$ cat src/rtl/btn_pkg.sv
// Shared types and helpers for the button debouncer.
package btn_pkg;

    localparam int unsigned CLK_HZ = 27_000_000;

    typedef enum logic [1:0] {
        RELEASED     = 2'd0,
        PRESS_WAIT   = 2'd1,
        PRESSED      = 2'd2,
        RELEASE_WAIT = 2'd3
    } btn_state_e;

    // Convert a duration in milliseconds to CLK_HZ cycles.
    function automatic int unsigned ms_to_cycles(input int unsigned ms);
        return (CLK_HZ / 1000) * ms;
    endfunction

endpackage

$ cat src/rtl/btn_debounce_sync_ff.sv
// Multi-flop synchroniser with a configurable reset value.
module sync_ff #(
    parameter int unsigned STAGES    = 2,
    parameter logic        RESET_VAL = 1'b0
) (
    input  logic clk_i,
    input  logic rst_i,
    input  logic d_i,
    output logic q_o
);

    logic [STAGES-1:0] sync_q;

    // Shift the asynchronous input through the flop chain.
    always_ff @(posedge clk_i or posedge rst_i) begin
        if (rst_i) begin
            sync_q <= {STAGES{RESET_VAL}};
        end else begin
            sync_q <= {sync_q[STAGES-2:0], d_i};
        end
    end

    assign q_o = sync_q[STAGES-1];

endmodule

$ cat src/rtl/btn_debounce.sv
// Button debouncer: synchronises pin and PLL lock, filters bounce with a
// stable-sample counter, and emits a clean level plus press/release strobes.
// Optional feature macro: BTN_LONG_PRESS_EN (adds the long_press_o strobe).
module btn_debounce
    import btn_pkg::*;
#(
    parameter int unsigned DEBOUNCE_CYCLES   = ms_to_cycles(10),
    parameter int unsigned SYNC_STAGES       = 2,
    parameter bit          ACTIVE_LOW        = 1'b1,
    parameter int unsigned LONG_PRESS_CYCLES = ms_to_cycles(1000)
) (
    input  logic clkin_i,
    input  logic reset_i,
    input  logic lock_i,
    input  logic button_i,
    output logic btn_level_o,
    output logic press_o,
    output logic release_o,
    output logic long_press_o
);

    localparam int unsigned CNT_W = $clog2(DEBOUNCE_CYCLES + 1);
    localparam logic [CNT_W-1:0] CNT_MAX = CNT_W'(DEBOUNCE_CYCLES - 1);

    logic       pin_s;
    logic       btn_s;
    logic       lock_s;

    btn_state_e       state_q;
    logic [CNT_W-1:0] cnt_q;
    logic             level_q;
    logic             press_q;
    logic             release_q;

    sync_ff #(
        .STAGES    (SYNC_STAGES),
        .RESET_VAL (ACTIVE_LOW)
    ) u_pin_sync (
        .clk_i (clkin_i),
        .rst_i (reset_i),
        .d_i   (button_i),
        .q_o   (pin_s)
    );

    sync_ff #(
        .STAGES    (SYNC_STAGES),
        .RESET_VAL (1'b0)
    ) u_lock_sync (
        .clk_i (clkin_i),
        .rst_i (reset_i),
        .d_i   (lock_i),
        .q_o   (lock_s)
    );

    // Normalise so that 1 always means pressed.
    assign btn_s = pin_s ^ ACTIVE_LOW;

    // Debounce FSM with registered level and strobes; idle while unlocked.
    always_ff @(posedge clkin_i or posedge reset_i) begin
        if (reset_i) begin
            state_q   <= RELEASED;
            cnt_q     <= '0;
            level_q   <= 1'b0;
            press_q   <= 1'b0;
            release_q <= 1'b0;
        end else begin
            press_q   <= 1'b0;
            release_q <= 1'b0;
            if (!lock_s) begin
                state_q <= RELEASED;
                cnt_q   <= '0;
                level_q <= 1'b0;
            end else begin
                unique case (state_q)
                    RELEASED: begin
                        if (btn_s) begin
                            state_q <= PRESS_WAIT;
                            cnt_q   <= CNT_W'(1);
                        end
                    end
                    PRESS_WAIT: begin
                        if (!btn_s) begin
                            state_q <= RELEASED;
                            cnt_q   <= '0;
                        end else if (cnt_q == CNT_MAX) begin
                            state_q <= PRESSED;
                            cnt_q   <= '0;
                            level_q <= 1'b1;
                            press_q <= 1'b1;
                        end else begin
                            cnt_q <= cnt_q + CNT_W'(1);
                        end
                    end
                    PRESSED: begin
                        if (!btn_s) begin
                            state_q <= RELEASE_WAIT;
                            cnt_q   <= CNT_W'(1);
                        end
                    end
                    RELEASE_WAIT: begin
                        if (btn_s) begin
                            state_q <= PRESSED;
                            cnt_q   <= '0;
                        end else if (cnt_q == CNT_MAX) begin
                            state_q   <= RELEASED;
                            cnt_q     <= '0;
                            level_q   <= 1'b0;
                            release_q <= 1'b1;
                        end else begin
                            cnt_q <= cnt_q + CNT_W'(1);
                        end
                    end
                    default: begin
                        state_q <= RELEASED;
                        cnt_q   <= '0;
                    end
                endcase
            end
        end
    end

    assign btn_level_o = level_q;
    assign press_o     = press_q;
    assign release_o   = release_q;

`ifdef BTN_LONG_PRESS_EN
    localparam int unsigned HOLD_W = $clog2(LONG_PRESS_CYCLES + 1);
    localparam logic [HOLD_W-1:0] HOLD_MAX = HOLD_W'(LONG_PRESS_CYCLES - 1);

    logic [HOLD_W-1:0] hold_q;
    logic              long_done_q;
    logic              long_q;
    logic              enter_pressed_c;
    logic              enter_released_c;

    assign enter_pressed_c  = (state_q == PRESS_WAIT) && btn_s && (cnt_q == CNT_MAX);
    assign enter_released_c = (state_q == RELEASE_WAIT) && !btn_s && (cnt_q == CNT_MAX);

    // Hold timer: runs through release bounces, fires once per accepted press.
    always_ff @(posedge clkin_i or posedge reset_i) begin
        if (reset_i) begin
            hold_q      <= '0;
            long_done_q <= 1'b0;
            long_q      <= 1'b0;
        end else begin
            long_q <= 1'b0;
            if (!lock_s || enter_released_c || (state_q == RELEASED)) begin
                hold_q      <= '0;
                long_done_q <= 1'b0;
            end else if (enter_pressed_c) begin
                hold_q      <= '0;
                long_done_q <= 1'b0;
            end else if ((state_q == PRESSED) || (state_q == RELEASE_WAIT)) begin
                if (hold_q == HOLD_MAX) begin
                    if (!long_done_q) begin
                        long_q      <= 1'b1;
                        long_done_q <= 1'b1;
                    end
                end else begin
                    hold_q <= hold_q + HOLD_W'(1);
                end
            end
        end
    end

    assign long_press_o = long_q;
`else
    assign long_press_o = 1'b0;
`endif

endmodule
$ cat config.mk
export PLATFORM = asap7
export DESIGN_NAME = btn_debounce
export DESIGN_NICKNAME = d
export VERILOG_FILES = /design/src/rtl/btn_pkg.sv /design/src/rtl/btn_debounce_sync_ff.sv /design/src/rtl/btn_debounce.sv
export SDC_FILE = /design/constraint.sdc
export NUM_CORES = 1
export LEC_CHECK = 0
export ABC_AREA = 1
export BUFFER_PORTS_ARGS = -buffer_cell BUFx3_ASAP7_75t_R
export CORE_ASPECT_RATIO = 1.2
export CORE_MARGIN = 1.2
export CORE_UTILIZATION = 35
export CORNER = BC
export CTS_CLUSTER_SIZE = 14
export DETAILED_ROUTE_END_ITERATION = 10
export PLACE_DENSITY_LB_ADDON = 0.05
export SYNTH_ARGS = -nofsm -noshare
export SYNTH_HDL_FRONTEND = slang
export SYNTH_SLANG_ARGS = --single-unit
export TNS_END_PERCENT = 100
$ cat constraint.sdc
# times in ps, capacitances in fF
create_clock -name clkin_i -period 281 [get_ports clkin_i]
set_input_delay 42.15 -clock clkin_i [delete_from_list [all_inputs] [get_ports clkin_i]]
set_output_delay 42.15 -clock clkin_i [all_outputs]
set_load 2 [all_outputs]
==> results.ini, run 1 <==
[yosys]
syn-instance-count=181
synth_top_area_share_pct=41.9
syn_area_um2=25.4
ys_warn_count=1
synthDistinctLibCells=24
syn_avg_cell_area_um2=0.140
ys_ff_latch=28
post-synth-top-area-cell=DFFASRHQNx1
yosysSeqAreaShare_pct=41.9
yosys-top-cells-area=DFFASRHQNx1 (42%), NOR2x1 (8.6%), XOR2x2 (7.0%), NAND2x1 (6.9%), INVx1 (5.5%)

[pwr]
p_leak_nw=12.7
peakVddDrop_mv=2.21
power_mw=0.239
pwr_density_cell_nw_per_um2=8140

[global_routing]
track_usage_pct=4.54
first_global_vias=1468
grt_overflow=0
grt_pass1_wl_um=686
grt_start_max_net_pins=16

[routing]
dr.pass1.iters=2
totalWireLength_um=405
vias=1475
antenna_left=0
wl_per_cell_um=1.43
drc=0
avgViaCountPerCell=5.19
wl_m4_um=17
drt_iter0_drc=39
wl_m2_um=162
dr_wl_m3_um=217

[cts]
worstSkewPairLatency_ps=39
path_clk_slew_ps=35
cts_made_buffers=3
cts_tree=done
ctsResizeCount=0
cts_setup_buffers=0
h-tree-depth=1
cts_hold_buf=2
clock_path_buffers=2
cts-root-buf=BUFx2
cts.sinks=28

[sta]
fin_skew_ps=3.49
min_period_ps=211
fmaxAchievable_ghz=4.73
setup_viol=0
drv_slew=0
setup_ws_ps=69.7
hold_violations=0
hold_ws_ps=9.69
tightest_slew_ps=87.5
slew_headroom_pct=72.6
rsz0062_at_grt=false
setup_tns_ps=0
min_period_over_period_pct=75.2

[floorplan]
rows=33
die_y_um=11.7
dieArea_um2=119
io_pins=8
initial_core_util_pct=36.9
die_w_um=10.2
core_area_um2=68.8

[cells_and_area]
area_growth_pct=15.8
drive_gt1_share_pct=19.3
diodes=0
final_cells=284
stdcell_area_um2=29.4
post-route-util_pct=42.7
final_nets=223

[setup_path]
endpoint_kind=register
crit_path_max_fanout=11
crit_required_ps=307
max_stage_delay_ps=64
start_kind=register
critPathTopFamily=simple AND/OR/NAND/NOR gates
crit_chain=NOR2x2 -> NAND2x2 -> NOR3x1 -> AOI21x1 -> NOR2x2 -> NOR3x1
worstPathArrival_ps=237
worst-path-buf-inv=0
cp_slowest_cell=DFFASRHQNx1
crit_type=register to register

[placed_design]
place_congestion=0.529
dp.cells=278
place_ws_ps=74.2
placed_area_um2=28.8
dpl.hpwl_um=330
io_buffers=6

[job]
drv_cap=0

[run_status]
outcome=finished clean

[hold_path]
min_path_type=input port to register

==> cell usage after synthesis, drive strengths merged <==
library cell,number
AND2,4
AND3,11
AO21,3
AO22,5
AOI21,5
BUF,3
DFFASRHQN,28
INV,34
NAND2,23
NAND3,5
NOR2,30
NOR3,5
OA21,2
OAI21,8
TIEHI,1
TIELO,1
XNOR2,1
XOR2,12
==> layout make-up <==
cell class,instances,area [um^2]
tie,29,1.27
clock buffer,4,0.394
sequential,28,10.6
tap,66,1.92
inverter,34,1.52
multi-input combinational,114,12.9
timing repair buffer,9,0.758
fill,355,39.4
==> worst reg2reg max path, stage by stage (launching register included) <==
cell and delay [ps]:
DFFASRHQNx1 64, NOR2x2 16, NAND2x2 18, NOR3x1 16, AOI21x1 35, NOR2x2 34, NOR3x1 15
==> cells by family after synthesis <==
| kind of cell | after synthesis | share of synthesized area, % |
|---|---|---|
| DFF | 28 | 41.9 |
| AOI/OAI and AO/OA | 23 | 10.4 |
| xor gates and xnor gates | 13 | 8.28 |
| other | 2 | 0.345 |
| buffers and inverters | 37 | 6.96 |
| and+or+nand+nor | 78 | 32.1 |
==> layer usage <==
layer | up-vias | part of all wire [%] | global-route usage, %
M7 | - | 0 | 0
M6 | 0 | 0 | 0
M5 | 0 | 1.5 | 1.19
M4 | 7 | 4.2 | 1.04
M3 | 33 | 54 | 9.52
M2 | 841 | 40 | 10.2
M1 | 594 | - | -
==> path summary, 6_finish.rpt <==
path | slack, ps | from | end | depth (start not counted)
min in group asynchronous | 14 | reset_i | u_lock_sync.sync_q[1] | 2
worst max-delay path | 70 | cnt_q[0] | cnt_q[13] | 6
max in group asynchronous | 199 | reset_i | u_pin_sync.sync_q[0] | 3
worst max register to register | 70 | cnt_q[0] | cnt_q[13] | 6
worst min-delay path | 10 | button_i | u_pin_sync.sync_q[0] | 2
worst min register to register | 32 | u_lock_sync.sync_q[0] | u_lock_sync.sync_q[1] | 1
==> cell usage in the layout (no fill, tap or decap), drive strengths merged, types with 8 or more instances in the layout <==
| cell type | Yosys | routed |
|---|---|---|
| DFFASRHQN | 28 | 28 |
| AND3 | 11 | 11 |
| TIEHI | 1 | 28 |
| INV | 34 | 34 |
| OAI21 | 8 | 8 |
| NAND2 | 23 | 23 |
| NOR2 | 30 | 30 |
| BUF | 3 | 13 |
| XOR2 | 12 | 12 |
==> flip-flops by register name (all words and copies together) (netlist names) <==
signal and cells:
btn_level_o 1, cnt_q 19, press_o 1, release_o 1, state_q 2, u_lock_sync.sync_q 2
u_pin_sync.sync_q 2
==> where the power goes <==
group	internal, mW	leakage (nW)	switching, mW	total, mW
sequential	0.0974	2.89	0.00862	0.106
clock	0.0308	0.283	0.0464	0.0772
combinational	0.0164	9.57	0.0394	0.0558
(Power assumes the default switching activity.)
==> run 2: changes to the inputs <==
clock period = 199 ps   (was 281 ps; I/O delays follow)
==> results.ini, run 2 (synthesis gave the netlist of run 1 again) <==
[setup_path]
reg2reg_from=cnt_q[0]
r2r_cells=6  ; unchanged
start_kind=register
crit_type=register to register
crit_path_max_fanout=5  ; -6
rrSetupSlack_ps=8  ; -62 ps
r2r-end=cnt_q[14]
endpoint_kind=register
worstPathArrival_ps=221  ; -16 ps
crit_required_ps=229  ; -78 ps

[run_status]
outcome=finished clean

[cts]
cts.sinks=28  ; unchanged
cts_made_buffers=3  ; unchanged
clock_path_buffers=2  ; unchanged
worstSkewPairLatency_ps=40  ; about the same
path_clk_slew_ps=37  ; +2 ps
ctsResizeCount=0  ; unchanged
cts-root-buf=BUFx2
h-tree-depth=1  ; unchanged
cts_tree=done

[global_routing]
track_usage_pct=4.57  ; +0.028 points
grt_overflow=0  ; unchanged
grt_pass1_wl_um=700  ; +2.0%
grt_start_max_net_pins=29  ; +13
first_global_vias=1538  ; +4.8%

[sta]
tightest_slew_ps=67.3  ; -20.2 ps
fin_skew_ps=4.51  ; +1.02 ps
hold_violations=0  ; unchanged
hold_ws_ps=5.17  ; -4.52 ps
min_period_ps=191  ; -20.3 ps
drv_slew=0  ; unchanged
setup_viol=0  ; unchanged
slew_headroom_pct=79.0  ; +6.3 points
fmaxAchievable_ghz=5.23  ; +11%
min_period_over_period_pct=96.0  ; +21 points

[routing]
dr.pass1.iters=2  ; unchanged
wl_m2_um=158  ; -2.5%
wl_m4_um=14  ; -18%
drt_iter0_drc=31  ; -21%
antenna_left=0  ; unchanged
dr.max_layer_used=M5
wl_per_cell_um=1.40  ; -1.5%
dr_wl_m3_um=237  ; +9.2%
totalWireLength_um=417  ; +3.0%
vias=1530  ; +3.7%
drc=0  ; unchanged
avgViaCountPerCell=5.15  ; -0.81%

[floorplan]
dieArea_um2=119  ; unchanged
initial_core_util_pct=36.9  ; unchanged
rows=33  ; unchanged
io_pins=8  ; unchanged
die_y_um=11.7  ; unchanged
core_area_um2=68.8  ; unchanged
die_w_um=10.2  ; unchanged

[cells_and_area]
largest_reg_flops=19  ; unchanged
final_nets=236  ; +5.8%
drive_gt1_share_pct=23.8  ; +4.5 points
top_register=cnt_q
diodes=0  ; unchanged
final_cell_mix=INVx1 (32), DFFASRHQNx1 (28), TIEHIx1 (28)
post-route-util_pct=44.1  ; +1.5 points
final_cells=297  ; +4.6%
area_growth_pct=19.8
final_common_cell=INVx1

[job]
drv_cap=0  ; unchanged

[pwr]
peakVddDrop_mv=3.64  ; +65%
pwr_density_cell_nw_per_um2=11100  ; +36%
power_mw=0.337  ; +41%
p_leak_nw=13.9  ; +9.3%

[placed_design]
io_buffers=6  ; unchanged
dp.cells=282  ; +1.4%
dpl.hpwl_um=332  ; +0.58%
place_congestion=0.522  ; -1.4%

[hold_path]
min_path_type=input port to asynchronous set/reset pin

==> run 2: cell types whose count changed in the layout (fill, tap and decap cells not counted), sizes merged <==
cell  previous run  this run
BUF             13        25
INV             34        35
==> run 2: how the worst max path moves through the flow <==
stage                         from         to  slack (ps)  depth (start not counted)
after detailed placement  cnt_q[0]  cnt_q[11]           9                          8
final                     cnt_q[0]  cnt_q[14]           8                          6
after global placement    cnt_q[0]  cnt_q[11]          10                          8
after CTS                 cnt_q[0]  cnt_q[11]           1                          8
after floorplan           cnt_q[0]  cnt_q[14]          20                          6
after global routing      cnt_q[0]  cnt_q[14]        -0.1                          6
==> run 2: per-stage QoR <==
step                      setup slack [ps]  setup TNS [ps]  instance area, um^2
after floorplan                       19.7               0                 26.5
after global placement                9.88               0                 29.2
after detailed placement              9.17               0                 29.2
after CTS                             1.33               0                 29.8
after global routing                -0.130          -0.130                 30.4
final                                 7.96               0                 30.4
==> run 2: final cells by class <==
class | count | area, um^2
tap | 66 | 1.92
multi-input combinational | 114 | 12.9
tie | 29 | 1.27
timing repair buffer | 22 | 1.87
fill | 375 | 38.4
sequential | 28 | 10.6
clock inverter | 1 | 0.0729
inverter | 34 | 1.52
clock buffer | 3 | 0.219
==> run 2: repair_timing <==
action,4_1_cts,5_1_grt
endpoints found under the setup margin,0,3
setup buffers,0,7
endpoints found under the hold margin,2,0
hold buffers,4,0
==> run 2: critical path, stage by stage (launching register included) <==
cell and delay [ps]:
DFFASRHQNx1 65, NOR2x1 21, NAND2x1 16, NOR2x1 16, NAND3x1 21, XOR2x2 28
AO21x1 13
==> run 2: power by group <==
part	switching, mW	internal, mW
combinational	0.0608	0.0363
clock	0.0675	0.0239
sequential	0.0113	0.138
==> run 2: routing by layer <==
layer | GRT usage, % | vias to the layer above
M6 | 0 | 0
M3 | 10.6 | 33
M4 | 0.940 | 7
M5 | 1.08 | 0
M7 | 0 | -
M2 | 9.27 | 870
M1 | - | 620
==> run 3: changes to the inputs <==
ABC_AREA = default   (was 1)
PLACE_DENSITY_LB_ADDON = default   (was 0.05)
==> results.ini, run 3 <==
[run_status]
outcome=finished clean

[sta]
slew_headroom_pct=68.3  ; -11 points
setup_ws_ps=5.31  ; -2.66 ps
min_period_over_period_pct=97.3  ; +1.3 points
hold_violations=0  ; unchanged
rsz0062_at_grt=false
fin_skew_ps=4.13  ; -0.383 ps
tightest_slew_ps=102  ; +34.2 ps
setup_tns_ps=0  ; unchanged
setup_viol=0  ; unchanged
drv_slew=0  ; unchanged
min_period_ps=194  ; +2.66 ps
fmaxAchievable_ghz=5.16  ; -1.4%
hold_ws_ps=7.02  ; +1.85 ps

[routing]
dr.pass1.iters=2  ; unchanged
vias=1357  ; -11%
drc=0  ; unchanged
drt_iter0_drc=11  ; -65%
wl_per_cell_um=1.33  ; -5.6%
totalWireLength_um=334  ; -20%
antenna_left=0  ; unchanged
avgViaCountPerCell=5.38  ; +4.5%

[job]
drv_cap=0  ; unchanged

[yosys]
synth_most_common_cell=DFFASRHQNx1
yosys_most_used_dff=DFFASRHQNx1
ys_warn_count=1  ; unchanged
yosysSeqAreaShare_pct=50.5  ; +8.6 points
ys_top_cells_by_count=DFFASRHQNx1 (28), INVx1 (17), OR3x1 (12)
yosys-top-cells-area=DFFASRHQNx1 (50%), OR3x1 (5.0%), OA211x2 (4.4%), AND2x4 (4.2%), OAI21x1 (3.9%)
synth_top_area_share_pct=50.5  ; +8.6 points
syn_area_um2=21.0  ; -17%
ys_ff_latch=28  ; unchanged
post-synth-top-area-cell=DFFASRHQNx1
syn-instance-count=131  ; -28%
syn_avg_cell_area_um2=0.160  ; +15%
async_reset_ff_share_pct=100  ; unchanged
synthDistinctLibCells=24  ; unchanged

[cts]
clock_path_buffers=2  ; unchanged
worstSkewPairLatency_ps=38  ; about the same
h-tree-depth=1  ; unchanged
path_clk_slew_ps=34  ; -3 ps
cts-root-buf=BUFx2
cts_made_buffers=3  ; unchanged
cts.sinks=28  ; unchanged
cts_tree=done

[floorplan]
die_w_um=9.48  ; -6.8%
dieArea_um2=103  ; -13%
core_area_um2=56.9  ; -17%
die_y_um=10.9  ; -7.1%
io_pins=8  ; unchanged
initial_core_util_pct=37.0  ; +0.12 points
rows=30  ; -9.1%

[setup_path]
r2r-end=cnt_q[11]
endpoint_kind=register
crit_type=register to register
start_kind=register
r2r_cells=5  ; -1
reg2reg_from=cnt_q[0]
worstPathArrival_ps=220  ; about the same
rrSetupSlack_ps=5  ; -3 ps
crit_required_ps=225  ; -4 ps
crit_path_max_fanout=6  ; +1

[global_routing]
track_usage_pct=4.22  ; -0.35 points
grt_start_max_net_pins=17  ; -41%
grt_overflow=0  ; unchanged
first_global_vias=1332  ; -13%
grt_pass1_wl_um=579  ; -17%

[cells_and_area]
final_cell_mix=BUFx3 (29), DFFASRHQNx1 (28), TIEHIx1 (28)
top_register=cnt_q
post-route-util_pct=47.0  ; +2.8 points
area_growth_pct=27.0
stdcell_area_um2=26.7  ; -12%
final_cells=252  ; -15%
diodes=0  ; unchanged
final_common_cell=BUFx3
final_nets=197  ; -17%
drive_gt1_share_pct=35.9  ; +12 points
largest_reg_flops=19  ; unchanged

[pwr]
pwr-share-clk_pct=39.3  ; +12 points
p_int_mw=0.184  ; -7.1%
pwr_density_cell_nw_per_um2=10100  ; -9.1%
p_leak_nw=13.7  ; -1.4%
sw_frac_of_total_pct=31.8  ; -9.5 points
power_mw=0.270  ; -20%
peakVddDrop_mv=2.85  ; -22%
seqPwrFrac_pct=47.8  ; +3.7 points
power_frac_comb_pct=12.9  ; -16 points
power_switching_mw=0.0858  ; -39%

[hold_path]
min_path_type=input port to asynchronous set/reset pin

[placed_design]
place_ws_ps=-4.02  ; -13.2 ps
io_buffers=6  ; unchanged
placed_area_um2=25.6  ; -12%
dp.cells=240  ; -15%
place_congestion=0.484  ; -7.3%
dpl.hpwl_um=260  ; -22%

==> run 3: cell types whose count changed in the layout (fill, tap and decap cells not counted), sizes merged, moves of 6 or more <==
cell	previous run	this run
XOR2	12	4
OA211	0	8
OR3	0	12
NAND2	23	5
BUF	25	38
OR4	0	6
NOR2	30	2
INV	35	17
==> run 3: routing by layer <==
layer	global-route usage [%]	vias to the layer above	routed length [um]
M5	1.43	0	8
M7	0	-	0
M1	-	538	-
M2	8.61	761	128
M3	9.46	48	185
M6	0	0	0
M4	0.760	10	12
==> run 3: layout make-up <==
| type | count | area, um^2 |
|---|---|---|
| Clock buffer | 4 | 0.394 |
| Fill cell | 306 | 30.2 |
| Inverter | 17 | 0.744 |
| Multi-Input combinational cell | 80 | 8.97 |
| Sequential cell | 28 | 10.6 |
| Tap cell | 60 | 1.75 |
| Tie cell | 29 | 1.27 |
| Timing Repair Buffer | 34 | 2.97 |
==> run 3: logic make-up (layout without fill, tap and decap cells) <==
logic type	after synthesis	count (layout)	share of synthesized area (%)
DFF	28	28	50.5
other	2	29	0.416
and+or+nand+nor	55	55	26.6
AOI/OAI and AO/OA	17	17	9.85
buffers and inverters	21	55	6.52
xor gates and xnor gates	8	8	6.10
==> run 3: how the worst max path moves through the flow <==
stage | start | endpoint | cells after the start
after global placement | state_q[1] | cnt_q[17] | 5
final | cnt_q[0] | cnt_q[11] | 5
after detailed placement | state_q[1] | cnt_q[17] | 5
after CTS | cnt_q[0] | cnt_q[11] | 5
after global routing | cnt_q[0] | cnt_q[13] | 6
after floorplan | cnt_q[0] | cnt_q[15] | 6
==> run 3: critical path: stages, from the launching register on <==
cell	delay (ps)
DFFASRHQNx1	48
OR4x1	32
AO31x2	23
OR4x1	35
XOR2x2	28
AND2x4	13
==> run 3: power groups by stage <==
stage	logic [mW]	registers [mW]	clock network [mW]
floorplan	0.0263	0.134	0
global placement	0.0307	0.133	0
detailed placement	0.0311	0.133	0
CTS	0.0346	0.129	0.108
global route	0.0367	0.129	0.114
finish	0.0346	0.129	0.106
==> run 3: repair_timing <==
item	CTS	global route
hold endpoints to repair	2	0
pin swaps	2	4
hold buffers	4	0
setup buffers	4	0
gates resized for setup	0	1
endpoints found under the setup margin	9	1
